<file path="src/rtl/lsu_pkg.sv">
// lsu_pkg: shared definitions for the data-memory load/store initiator.
// - FSM state encoding for lsu_mem_initiator.
// - RV32I load/store funct3 codes.
// - Size field values for the 4-bit sign_mask ([3] signed, [2:0] size).
// - MMIO_LED_ADDR: address of the board LED register (reference only).
package lsu_pkg;

    typedef enum logic [1:0] {
        ST_IDLE  = 2'd0,
        ST_PHASE = 2'd1,
        ST_RESP  = 2'd2,
        ST_FAULT = 2'd3
    } lsu_state_e;

    // Load funct3 codes
    localparam logic [2:0] F3_LB  = 3'b000;
    localparam logic [2:0] F3_LH  = 3'b001;
    localparam logic [2:0] F3_LW  = 3'b010;
    localparam logic [2:0] F3_LBU = 3'b100;
    localparam logic [2:0] F3_LHU = 3'b101;
    // Store funct3 codes
    localparam logic [2:0] F3_SB  = 3'b000;
    localparam logic [2:0] F3_SH  = 3'b001;
    localparam logic [2:0] F3_SW  = 3'b010;

    // sign_mask[2:0] size field
    localparam logic [2:0] SIZE_BYTE = 3'b001;
    localparam logic [2:0] SIZE_HALF = 3'b011;
    localparam logic [2:0] SIZE_WORD = 3'b111;

    localparam logic [31:0] MMIO_LED_ADDR = 32'h0000_2000;

endpackage

</file>
<file path="src/rtl/mem_sign_mask_gen.sv">
// mem_sign_mask_gen: combinational decode of a load/store request.
// Ports:
//   funct3_i      RV32I funct3 of the request
//   write_i       1 = store, 0 = load
//   addr_lo_i     effective address bits [1:0]
//   sign_mask_o   {signed, size[2:0]} for the data memory
//   illegal_o     funct3 does not name a legal load/store
//   misaligned_o  half not 2-byte aligned, or word not 4-byte aligned
module mem_sign_mask_gen
    import lsu_pkg::*;
(
    input  logic [2:0] funct3_i,
    input  logic       write_i,
    input  logic [1:0] addr_lo_i,
    output logic [3:0] sign_mask_o,
    output logic       illegal_o,
    output logic       misaligned_o
);

    logic [2:0] size;
    logic       bad_size;

    always_comb begin
        size         = 3'b000;
        bad_size     = 1'b0;
        misaligned_o = 1'b0;
        unique case (funct3_i[1:0])
            2'b00: size = SIZE_BYTE;
            2'b01: begin
                size         = SIZE_HALF;
                misaligned_o = addr_lo_i[0];
            end
            2'b10: begin
                size         = SIZE_WORD;
                misaligned_o = (addr_lo_i != 2'b00);
            end
            default: bad_size = 1'b1;
        endcase
    end

    // Unsigned variants exist only for loads, and there is no unsigned word load.
    assign illegal_o   = bad_size
                       | ( write_i & funct3_i[2])
                       | (!write_i & (funct3_i == 3'b110));
    assign sign_mask_o = {~funct3_i[2], size};

endmodule

</file>
<file path="src/rtl/lsu_mem_initiator.sv">
// lsu_mem_initiator: processor-side initiator for the data-memory port.
// Accepts one load/store from the MEM stage, checks it, holds the memory
// strobes for ACCESS_PHASES cycles, then pulses resp_valid for one cycle.
// Ports:
//   clk, rst                 clock, synchronous active-high reset
//   req_valid/write/funct3/addr/wdata   request from the core (sampled in IDLE only)
//   stall                    hold the core pipeline
//   resp_valid/rdata/fault   completion pulse, load data (held), fault flag
//   mem_addr/write_data/memwrite/memread/sign_mask   data-memory request
//   mem_read_data            registered read data from data memory
// FSM state is the internal signal state_q (lsu_state_e).
//
// Handshake: the core raises req_valid with a stable request; stall is high
// from the request cycle until the response cycle, in which resp_valid pulses
// with stall low, so the core advances exactly when resp_valid is seen.
module lsu_mem_initiator
    import lsu_pkg::*;
#(
    parameter int CHECK_ALIGN   = 1,
    parameter int ACCESS_PHASES = 2
) (
    input  logic        clk,
    input  logic        rst,
    input  logic        req_valid,
    input  logic        req_write,
    input  logic [2:0]  req_funct3,
    input  logic [31:0] req_addr,
    input  logic [31:0] req_wdata,
    output logic        stall,
    output logic        resp_valid,
    output logic [31:0] resp_rdata,
    output logic        resp_fault,
    output logic [31:0] mem_addr,
    output logic [31:0] mem_write_data,
    output logic        mem_memwrite,
    output logic        mem_memread,
    output logic [3:0]  mem_sign_mask,
    input  logic [31:0] mem_read_data
);

    localparam logic [2:0] LAST_PHASE = 3'(ACCESS_PHASES);

    lsu_state_e  state_q, state_d;
    logic [2:0]  phase_cnt_q, phase_cnt_d;
    logic [31:0] addr_q, wdata_q, rdata_q;
    logic [3:0]  mask_q;
    logic        write_q;

    logic [3:0]  dec_mask;
    logic        dec_illegal, dec_misaligned, req_fault;
    logic        latch_req;

    mem_sign_mask_gen u_mask_gen (
        .funct3_i     (req_funct3),
        .write_i      (req_write),
        .addr_lo_i    (req_addr[1:0]),
        .sign_mask_o  (dec_mask),
        .illegal_o    (dec_illegal),
        .misaligned_o (dec_misaligned)
    );

    assign req_fault = dec_illegal | ((CHECK_ALIGN != 0) & dec_misaligned);

    always_comb begin
        state_d      = state_q;
        phase_cnt_d  = phase_cnt_q;
        stall        = 1'b0;
        resp_valid   = 1'b0;
        resp_fault   = 1'b0;
        mem_memread  = 1'b0;
        mem_memwrite = 1'b0;
        latch_req    = 1'b0;
        unique case (state_q)
            ST_IDLE: begin
                stall = req_valid;
                if (req_valid) begin
                    latch_req = 1'b1;
                    if (req_fault) begin
                        state_d = ST_FAULT;
                    end else begin
                        state_d     = ST_PHASE;
                        phase_cnt_d = 3'd1;
                    end
                end
            end
            ST_PHASE: begin
                stall        = 1'b1;
                mem_memread  = !write_q;
                mem_memwrite = write_q;
                if (phase_cnt_q == LAST_PHASE) begin
                    state_d = ST_RESP;
                end else begin
                    phase_cnt_d = phase_cnt_q + 3'd1;
                end
            end
            ST_RESP: begin
                resp_valid = 1'b1;
                state_d    = ST_IDLE;
            end
            ST_FAULT: begin
                resp_valid = 1'b1;
                resp_fault = 1'b1;
                state_d    = ST_IDLE;
            end
            default: state_d = ST_IDLE;
        endcase
    end

    always_ff @(posedge clk) begin
        if (rst) begin
            state_q     <= ST_IDLE;
            phase_cnt_q <= 3'd0;
            addr_q      <= 32'd0;
            wdata_q     <= 32'd0;
            mask_q      <= 4'b0000;
            write_q     <= 1'b0;
            rdata_q     <= 32'd0;
        end else begin
            state_q     <= state_d;
            phase_cnt_q <= phase_cnt_d;
            if (latch_req) begin
                addr_q  <= req_addr;
                wdata_q <= req_wdata;
                mask_q  <= dec_mask;
                write_q <= req_write;
            end
            if (state_q == ST_RESP && !write_q) begin
                rdata_q <= mem_read_data;
            end
        end
    end

    // Load data is forwarded straight from memory in the response cycle and
    // held afterwards; stores leave the previous load value visible.
    assign resp_rdata     = (state_q == ST_RESP && !write_q) ? mem_read_data : rdata_q;
    assign mem_addr       = addr_q;
    assign mem_write_data = wdata_q;
    assign mem_sign_mask  = mask_q;

endmodule

</file>
<file path="config.mk">
export PLATFORM = asap7
export DESIGN_NAME = lsu_mem_initiator
export DESIGN_NICKNAME = d
export VERILOG_FILES = /design/src/rtl/lsu_pkg.sv /design/src/rtl/mem_sign_mask_gen.sv /design/src/rtl/lsu_mem_initiator.sv
export SDC_FILE = /design/constraint.sdc
export NUM_CORES = 1
export LEC_CHECK = 0
export BUFFER_PORTS_ARGS = -buffer_cell BUFx3_ASAP7_75t_R
export CAP_MARGIN = 25
export CORE_MARGIN = 1
export CORE_UTILIZATION = 36
export CORNER = BC
export DETAILED_ROUTE_END_ITERATION = 8
export HOLD_SLACK_MARGIN = 5.0
export SLEW_MARGIN = 20
export SYNTH_ARGS = -nofsm -noshare
export SYNTH_HDL_FRONTEND = slang
export SYNTH_SLANG_ARGS = --single-unit
</file>
<file path="constraint.sdc">
# times in ps, capacitances in fF
create_clock -name clk -period 330 [get_ports clk]
set_input_delay 66 -clock clk [delete_from_list [all_inputs] [get_ports clk]]
set_output_delay 66 -clock clk [all_outputs]
set_load 2 [all_outputs]
</file>
==> impl_metrics.tcl, run 1 <==
set metrics [dict create \
    status "complete, no violations" \
    period_needed_ps 305.5 \
    swShare 0.2479 \
    synthTopCellsByCount "DFFHQNx1 (106), OR2x2 (97), INVx1 (72), OA211x2 (69), NOR2x1 (38)" \
    fillers 930 \
    cts_buffers 9 \
    cts_buffer_depth 2 \
    grt_max_degree 42 \
    synth_top_cell_by_area "DFFHQNx1" \
    netlist_area_um2 66.21 \
    fp.dieW_um 15.56 \
    rsz0062_at_grt "false" \
    final_max_slew_viol_count 0 \
    synthTopCellsByArea "DFFHQNx1 (47%), OR2x2 (13%), OA211x2 (12%)" \
    cpPeakStageDelay_ps 43 \
    viasPerCell 6.099 \
    synth_warnings 1 \
    ys_ff_latch 106 \
    drtIter0Drc 127 \
    initial_core_util 0.3707 \
    drc_errors 0 \
    ys_seq_area_frac 0.4669 \
    netlist_instances 512 \
    worst_path_max_delay_cell "AND3x2" \
    startpoint "state_q[0]$_SDFFE_PP0P_" \
    m3_length_um 581 \
    cts_setup_buffers 0 \
    ys_types 25 \
    drive_gt1_frac 0.6629 \
    finalCritPeriodShare 0.9258 \
    port_buffers 207 \
    cp.required_ps 264 \
    cts_tree "built" \
    seq_power_share 0.457 \
    clk_latency_ps 51 \
    diodes 0 \
    postCtsHoldBufs 0 \
    pwr-share-comb 0.253 \
    wl_um 1534 \
    cts_resized 0 \
    crit_chain "BUFx3 > AND3x2 > BUFx6f > AND2x2 > OR2x2 > BUFx3" \
    crit_top_cell "BUFx3" \
    final_antenna_net_count 0 \
    die_h_um 15.56 \
    boundaryPins 208 \
    die_area_um2 242.1 \
    regToRegStartpoint "state_q[0]$_SDFFE_PP0P_" \
    track_usage 0.07643 \
    design.core.area_um2 178.6 \
    setup_slack_ps 24.49 \
    clock_sinks 106 \
    critPathLaunchType "flip-flop" \
    p_clk_frac 0.290 \
    pre_cts_ws_ps 81.65 \
    synth_most_common_cell "DFFHQNx1" \
    syn_nets 615 \
    async_flop_share 0 \
    hold_path.class "input pin to flip-flop" \
    power_density_nw_per_um2 13640 \
    intPower_mw 0.8978 \
    timing.critical_path.to_type "output port" \
    finalHoldViolCount 0 \
    timing.fmax_ghz 3.273 \
    hold_path_startpoint "rst" \
    fin_skew_ps 4.947 \
    layout.cells.non_filler 807 \
    worstSetupPathType "flip-flop to output port" \
    vdd_drop_max_mv 4.618 \
    tns_ps 0 \
    wl_per_cell_um 1.901 \
    place_inst 791 \
    synth_flop_cell "DFFHQNx1" \
    cap_violations 0 \
    clk_pin_slew_worst_paths_ps 24 \
    overflow 0 \
    dp_hpwl_um 1152 \
    crit_path_max_fanout 26 \
    synthToLayoutAreaGrowth_pct 32.17 \
    grt_pass1_vias 4866 \
    arrival_ps 240 \
    hold-worst-slack_ps 24.60 \
    num_vias 4922 \
    p_leak_nw 61.42 \
    slew_headroom 0.6752 \
    syn_area_per_cell_um2 0.1293 \
    grt_pass1_wl_um 2388 \
    cts_root_buf "BUFx4" \
    cts_max_level 3 \
    synth_top_area_share 0.4669 \
    finalWeightedCongestion 0.5699 \
    setup_viol 0 \
    final_nets 807 \
    m4WireLength_um 202 \
    netSwitchingPower_mw 0.2959 \
    wl_m2_um 613 \
    worst_pin_slew_ps 103.9 \
    dr.pass1.iters 4 \
    rows 49 \
]
-- critical path: cells and delay by family, from the launching register on --
kind / cells / cell delay [ps]
flops: 1 / 39
simple gates: 3 / 78
buf+inv: 3 / 63
-- registers in the layout (all words and copies together), names as in the netlist --
signal	flops
mem_addr	32
mem_sign_mask	4
mem_write_data	32
phase_cnt_q	3
rdata_q	32
state_q	2
write_q	1
-- layer usage --
metal / track usage / vias to the layer above / share of wire
M5: 0.04602 / 2 / 0.089
M7: 0 / - / 0
M3: 0.1219 / 310 / 0.38
M4: 0.05108 / 124 / 0.13
M2: 0.1642 / 2467 / 0.40
M1: - / 2019 / -
M6: 0 / 0 / 0
-- cell type report --
class / instances / area, µm² / share of cell area
Clock inverter: 1 / 0.07290 / 0.0008331
Clock buffer: 15 / 2.333 / 0.02666
Timing Repair Buffer: 217 / 19.16 / 0.2189
Multi-Input combinational cell: 296 / 28.87 / 0.3299
Inverter: 74 / 3.310 / 0.03782
Sequential cell: 106 / 30.91 / 0.3532
Tap cell: 98 / 2.858 / 0.03266
-- logic make-up after synthesis --
group	share of synthesized area
flip-flops	0.4669
buffers and inverters	0.09734
AO/OA/AOI/OAI	0.1894
AND/OR/NAND/NOR	0.2440
XOR/XNOR	0.002422
-- metrics by stage --
step | util | total power, mW | instance area (µm²)
global placement | 0.4765 | 0.8658 | 85.10
floorplan | - | 0.7605 | 66.21
finish | 0.4900 | 1.194 | 87.51
global route | 0.4900 | 1.230 | 87.51
CTS | 0.4900 | 1.204 | 87.51
detailed placement | 0.4765 | 0.8676 | 85.10
-- power by group through the flow --
stage,Clock [mW],Sequential (mW),Combinational [mW]
after floorplan,0,0.563,0.197
after global placement,0,0.564,0.301
after detailed placement,0,0.564,0.303
after CTS,0.354,0.545,0.305
after global routing,0.368,0.547,0.315
final,0.346,0.545,0.302
-- path summary, 6_finish.rpt --
kind,endpoint,slack [ps],cells after the start
setup / recovery,resp_rdata[16],24,6
hold / removal,mem_sign_mask[0]$_SDFFE_PP0P_,25,2
setup reg to reg,mem_write_data[28]$_SDFFE_PP0P_,128,5
hold reg to reg,mem_sign_mask[0]$_SDFFE_PP0P_,41,1
-- layout by cell type, fill, tap and decap left out, drive strengths merged --
master / count
AND2: 33
AND3: 8
AND4: 2
AO21: 5
AO221: 2
AO32: 1
AOI211: 1
AOI221: 1
BUF: 232
DFFHQN: 106
INV: 75
NAND2: 2
NOR2: 38
OA21: 32
OA211: 69
OR2: 97
OR3: 3
OR4: 1
XNOR2: 1
(Power assumes the default switching activity.)
==> run 2: changes to the inputs <==
==> constraint.sdc (replaced) <==
# times in ps, capacitances in fF
create_clock -name clk -period 330 [get_ports clk]
set_input_delay 16.5 -clock clk [delete_from_list [all_inputs] [get_ports clk]]
set_output_delay 16.5 -clock clk [all_outputs]
set_load 2 [all_outputs]
==> run 2 against run 1 <==
Register-to-register slack got worse by 20 ps; clock-buffer cell count decreased by 3; clock skew decreased by 1.6 ps; power increased by 2.0%; critical path depth unchanged; fmax increased by 4.6%; sequential power about the same; hold slack got worse by 17 ps; clock power decreased by 10%; largest power group unchanged.
==> impl_metrics.tcl, run 2 (synthesized netlist as in run 1, its figures left out) <==
set metrics [dict create \
    finalWeightedCongestion 0.5601 \
    final_antenna_net_count 0 \
    dr.pass1.iters 4 \
    dp_hpwl_um 1146 \
    hold_path.class "input pin to flip-flop" \
    design.core.area_um2 178.6 \
    drtIter0Drc 98 \
    boundaryPins 208 \
    rows 49 \
    status "complete, no violations" \
    holdPathEnd "mem_addr[15]$_SDFFE_PP0P_" \
    clock_sinks 106 \
    period_needed_ps 292.0 \
    rsz0062_at_grt "false" \
    worst_pin_slew_ps 129.8 \
    wl_per_cell_um 1.691 \
    timing.critical_path.to_type "output port" \
    port_buffers 207 \
    rrSetupSlack_ps 108 \
    path_delay_family "simple AND/OR/NAND/NOR gates" \
    min_path_cells 4 \
    overflow 0 \
    synthToLayoutAreaGrowth_pct 55.54 \
    fin_skew_ps 3.360 \
    tns_ps 0 \
    drc_errors 0 \
    wl_m2_um 668 \
    cpPeakStageDelay_ps 67 \
    num_vias 5920 \
    viasPerCell 5.770 \
    crit_chain "INVx2 > AND3x2 > BUFx6f > AND2x2 > OR2x2 > BUFx3" \
    final_common_cell "BUFx2" \
    m4WireLength_um 192 \
    grt_max_degree 65 \
    arrival_ps 276 \
    grt_pass1_vias 5651 \
    final_nets 1026 \
    die_area_um2 242.1 \
    clk_latency_ps 49 \
    hold_path_startpoint "req_addr[15]" \
    cts_root_buf "BUFx4" \
    finalCritPeriodShare 0.8848 \
    cts_setup_buffers 0 \
    drive_gt1_frac 0.7425 \
    power_mw 1.217 \
    die_h_um 15.56 \
    finalHoldViolCount 0 \
    power_density_nw_per_um2 11820 \
    clk_pin_slew_worst_paths_ps 25 \
    initial_core_util 0.3707 \
    m3_length_um 765 \
    setup_viol 0 \
    final_max_slew_viol_count 0 \
    crit_buf_inv 3 \
    worstSetupPathType "flip-flop to output port" \
    grt_pass1_wl_um 2689 \
    slew_headroom 0.5945 \
    diodes 0 \
    worst_path_max_delay_cell "DFFHQNx1" \
    reg2regPathDepth 5 \
    mostFrequentLayoutCells "BUFx2 (224), BUFx3 (211), DFFHQNx1 (106)" \
    cts_max_level 3 \
    fp.dieW_um 15.56 \
    cp.required_ps 314 \
    timing.fmax_ghz 3.425 \
    vdd_drop_max_mv 3.655 \
    final_core_util 0.5766 \
    timing.rr.end "rdata_q[24]$_SDFF_PP0_" \
    crit_path_max_fanout 64 \
    cts_tree "built" \
    cap_violations 0 \
    regToRegStartpoint "state_q[1]$_SDFFE_PP0P_" \
    cts_buffer_depth 2 \
    critPathLaunchType "flip-flop" \
    wl_um 1735 \
    track_usage 0.08472 \
    p_leak_nw 70.26 \
    cts_buffers 9 \
]
[run 2: cell types whose count changed in the layout (fill, tap and decap cells not counted), sizes merged]
cell	before	now
BUF	232	448
INV	75	78
[run 2: worst max path at each step]
| stage | startpoint | endpoint | slack (ps) | cells after the start |
|---|---|---|---|---|
| floorplan | state_q[1]$_SDFFE_PP0P_ | resp_rdata[23] | 170 | 6 |
| global placement | state_q[1]$_SDFFE_PP0P_ | resp_rdata[9] | 116 | 6 |
| detailed placement | state_q[1]$_SDFFE_PP0P_ | resp_rdata[9] | 113 | 6 |
| CTS | state_q[1]$_SDFFE_PP0P_ | resp_rdata[9] | 55 | 6 |
| global route | state_q[1]$_SDFFE_PP0P_ | resp_rdata[24] | 37 | 6 |
| finish | state_q[1]$_SDFFE_PP0P_ | resp_rdata[24] | 38 | 6 |
[run 2: layout make-up]
type / count / area (µm²)
Inverter: 74 / 3.310
Clock buffer: 12 / 1.662
Fill cell: 909 / 75.63
Sequential cell: 106 / 30.91
Multi-Input combinational cell: 296 / 28.87
Timing Repair Buffer: 436 / 35.01
Clock inverter: 4 / 0.3645
Tap cell: 98 / 2.858
[run 2: what timing repair did]
action                    CTS  global route
hold endpoints to repair  105            41
gates resized for setup     0             0
hold buffers              161            62
[run 2: metal layers]
metal | track usage | part of all wire
M2 | 0.1848 | 0.39
M3 | 0.1530 | 0.44
M4 | 0.04316 | 0.11
M5 | 0.03762 | 0.062
M6 | 0 | 0
M7 | 0 | 0
[run 2: stage by stage]
step	instance area (µm²)	worst slack [ps]	hold WS, ps	cells
2_1_floorplan	66.21	169.5	27.58	512
3_3_place_gp	84.70	116.1	30.77	787
3_5_place_dp	84.70	112.9	31.57	787
4_1_cts	98.46	54.53	-8.783	964
5_1_grt	103.0	37.38	5.062	1026
6_report	103.0	38.00	7.112	1026
[run 2: report_power, final]
group | internal [mW] | total (mW) | switching (mW)
clock network | 0.139 | 0.310 | 0.171
registers | 0.532 | 0.548 | 0.0151
logic | 0.222 | 0.360 | 0.138
total | 0.893 | 1.22 | 0.324
[run 2: worst reg2reg max path, delay by kind of cell, from the launching register on]
family          cells  stage delay, ps
flops               1              67
compound gates      1              16
buf+inv             2              41
simple gates        2              90
==> run 3: changes to the inputs <==
--- a/config.mk
+++ b/config.mk
@@ -10,6 +10,7 @@
 export CORE_MARGIN = 1
 export CORE_UTILIZATION = 36
 export CORNER = BC
+export CTS_BUF_LIST = BUFx8_ASAP7_75t_R BUFx16f_ASAP7_75t_R
 export DETAILED_ROUTE_END_ITERATION = 8
 export HOLD_SLACK_MARGIN = 5.0
 export SLEW_MARGIN = 20
==> run 3 against run 2 <==
Final cell count down 5.8%; combinational power shrank 4%; via count shrank 4.8%; register-to-register slack better by 8 ps; hold slack got worse by 0.25 ps; clock power is 8.7% higher; utilization is 2.2 points lower; setup slack better by 18 ps; critical path type unchanged; largest cell class is now flip-flops and latches; highest routed layer unchanged.
==> impl_metrics.tcl, run 3 (synthesized netlist as in run 1, its figures left out) <==
set metrics [dict create \
    critPathLaunchType "flip-flop" \
    finalCritPeriodShare 0.8292 \
    slew_headroom 0.5917 \
    worst_path_max_delay_cell "DFFHQNx1" \
    cts_resized 0 \
    final_core_util 0.5544 \
    cts_tree "built" \
    worstSetupPathType "flip-flop to output port" \
    cts_root_buf "BUFx8" \
    postCtsHoldBufs 161 \
    wl_per_cell_um 1.727 \
    track_usage 0.08466 \
    clk_pin_slew_worst_paths_ps 16 \
    status "complete, no violations" \
    dr.pass1.iters 3 \
    design.core.area_um2 178.6 \
    rows 49 \
    setup_viol 0 \
    cts_setup_buffers 0 \
    pre_cts_ws_ps 112.9 \
    period_needed_ps 273.7 \
    cp.required_ps 314 \
    die_area_um2 242.1 \
    crit_buf_inv 3 \
    die_h_um 15.56 \
    vdd_drop_max_mv 3.485 \
    initial_core_util 0.3707 \
    final_common_cell "BUFx3" \
    overflow 0 \
    viasPerCell 5.825 \
    final_max_slew_viol_count 0 \
    tns_ps 0 \
    grt_max_degree 65 \
    fp.dieW_um 15.56 \
    fin_skew_ps 2.341 \
    hold_path.class "input pin to flip-flop" \
    grt_pass1_vias 5650 \
    dp_hpwl_um 1146 \
    finalHoldViolCount 0 \
    crit_path_max_fanout 64 \
    drive_gt1_frac 0.7238 \
    clk_latency_ps 42 \
    grt_pass1_wl_um 2690 \
    power_mw 1.231 \
    crit_chain "INVx2 > AND3x2 > BUFx6f > AND2x2 > OR2x2 > BUFx3" \
    power_density_nw_per_um2 12430 \
    path_delay_family "simple AND/OR/NAND/NOR gates" \
    timing.fmax_ghz 3.654 \
    drc_errors 0 \
    arrival_ps 257 \
    worst_pin_slew_ps 130.6 \
    synthToLayoutAreaGrowth_pct 49.55 \
    boundaryPins 208 \
    p_leak_nw 68.02 \
    mostFrequentLayoutCells "BUFx3 (211), BUFx2 (164), DFFHQNx1 (106)" \
    rsz0062_at_grt "false" \
    diodes 0 \
    cap_violations 0 \
    wl_um 1670 \
    timing.critical_path.to_type "output port" \
    cts_buffers 9 \
    num_vias 5633 \
    setup_slack_ps 56.35 \
    port_buffers 207 \
    cpPeakStageDelay_ps 65 \
    drtIter0Drc 100 \
    finalWeightedCongestion 0.5601 \
    cts_max_level 3 \
    final_nets 967 \
    cts_buffer_depth 2 \
    clock_sinks 106 \
    final_antenna_net_count 0 \
]
run 3: cell types whose count changed in the layout (fill, tap and decap cells not counted), sizes merged:
| cell | delta |
|---|---|
| BUF | -61 |
| INV | +2 |
run 3: area by class of cell:
| cell class | instances | area, µm² |
|---|---|---|
| clock buffer | 10 | 1.895 |
| clock inverter | 6 | 0.4666 |
| fill | 928 | 79.59 |
| inverter | 74 | 3.310 |
| multi-input combinational | 296 | 28.87 |
| sequential | 106 | 30.91 |
| tap | 98 | 2.858 |
| timing repair buffer | 377 | 30.71 |
run 3: worst reg2reg max path: cells and delay by family, from the launching register on:
family          cells  stage delay, ps
simple gates        1              50
flops               1              67
buf+inv             2              56
compound gates      1              38
run 3: stage by stage:
stage	area [µm²]	hold slack, ps	instances
floorplan	66.21	27.58	512
global placement	84.70	30.77	787
detailed placement	84.70	31.57	787
finish	99.01	6.866	967
global route	99.01	5.221	967
CTS	98.79	1.199	964
run 3: final timing paths:
check                                              from                              end  slack, ps  depth (start not counted)
worst max-delay path            state_q[1]$_SDFFE_PP0P_                   resp_rdata[24]         56                          6
worst max register to register  state_q[1]$_SDFFE_PP0P_  mem_write_data[24]$_SDFFE_PP0P_        116                          4
worst min-delay path                        req_addr[1]         mem_addr[1]$_SDFFE_PP0P_          7                          3
worst min register to register   rdata_q[30]$_SDFF_PP0_           rdata_q[30]$_SDFF_PP0_         51                          2
run 3: power by group:
group          internal (mW)  leakage [nW]  switching [mW]  total (mW)
clock                  0.161          2.02           0.175       0.337
combinational          0.210          48.8           0.133       0.344
sequential             0.535          17.2          0.0151       0.551
run 3: routing by layer:
layer / up-vias / global-route usage / routed length [µm]
M1: 2339 / - / -
M2: 2834 / 0.1845 / 653
M3: 345 / 0.1523 / 723
M4: 115 / 0.04332 / 188
M5: 0 / 0.03846 / 104
M6: 0 / 0 / 0
M7: - / 0 / 0
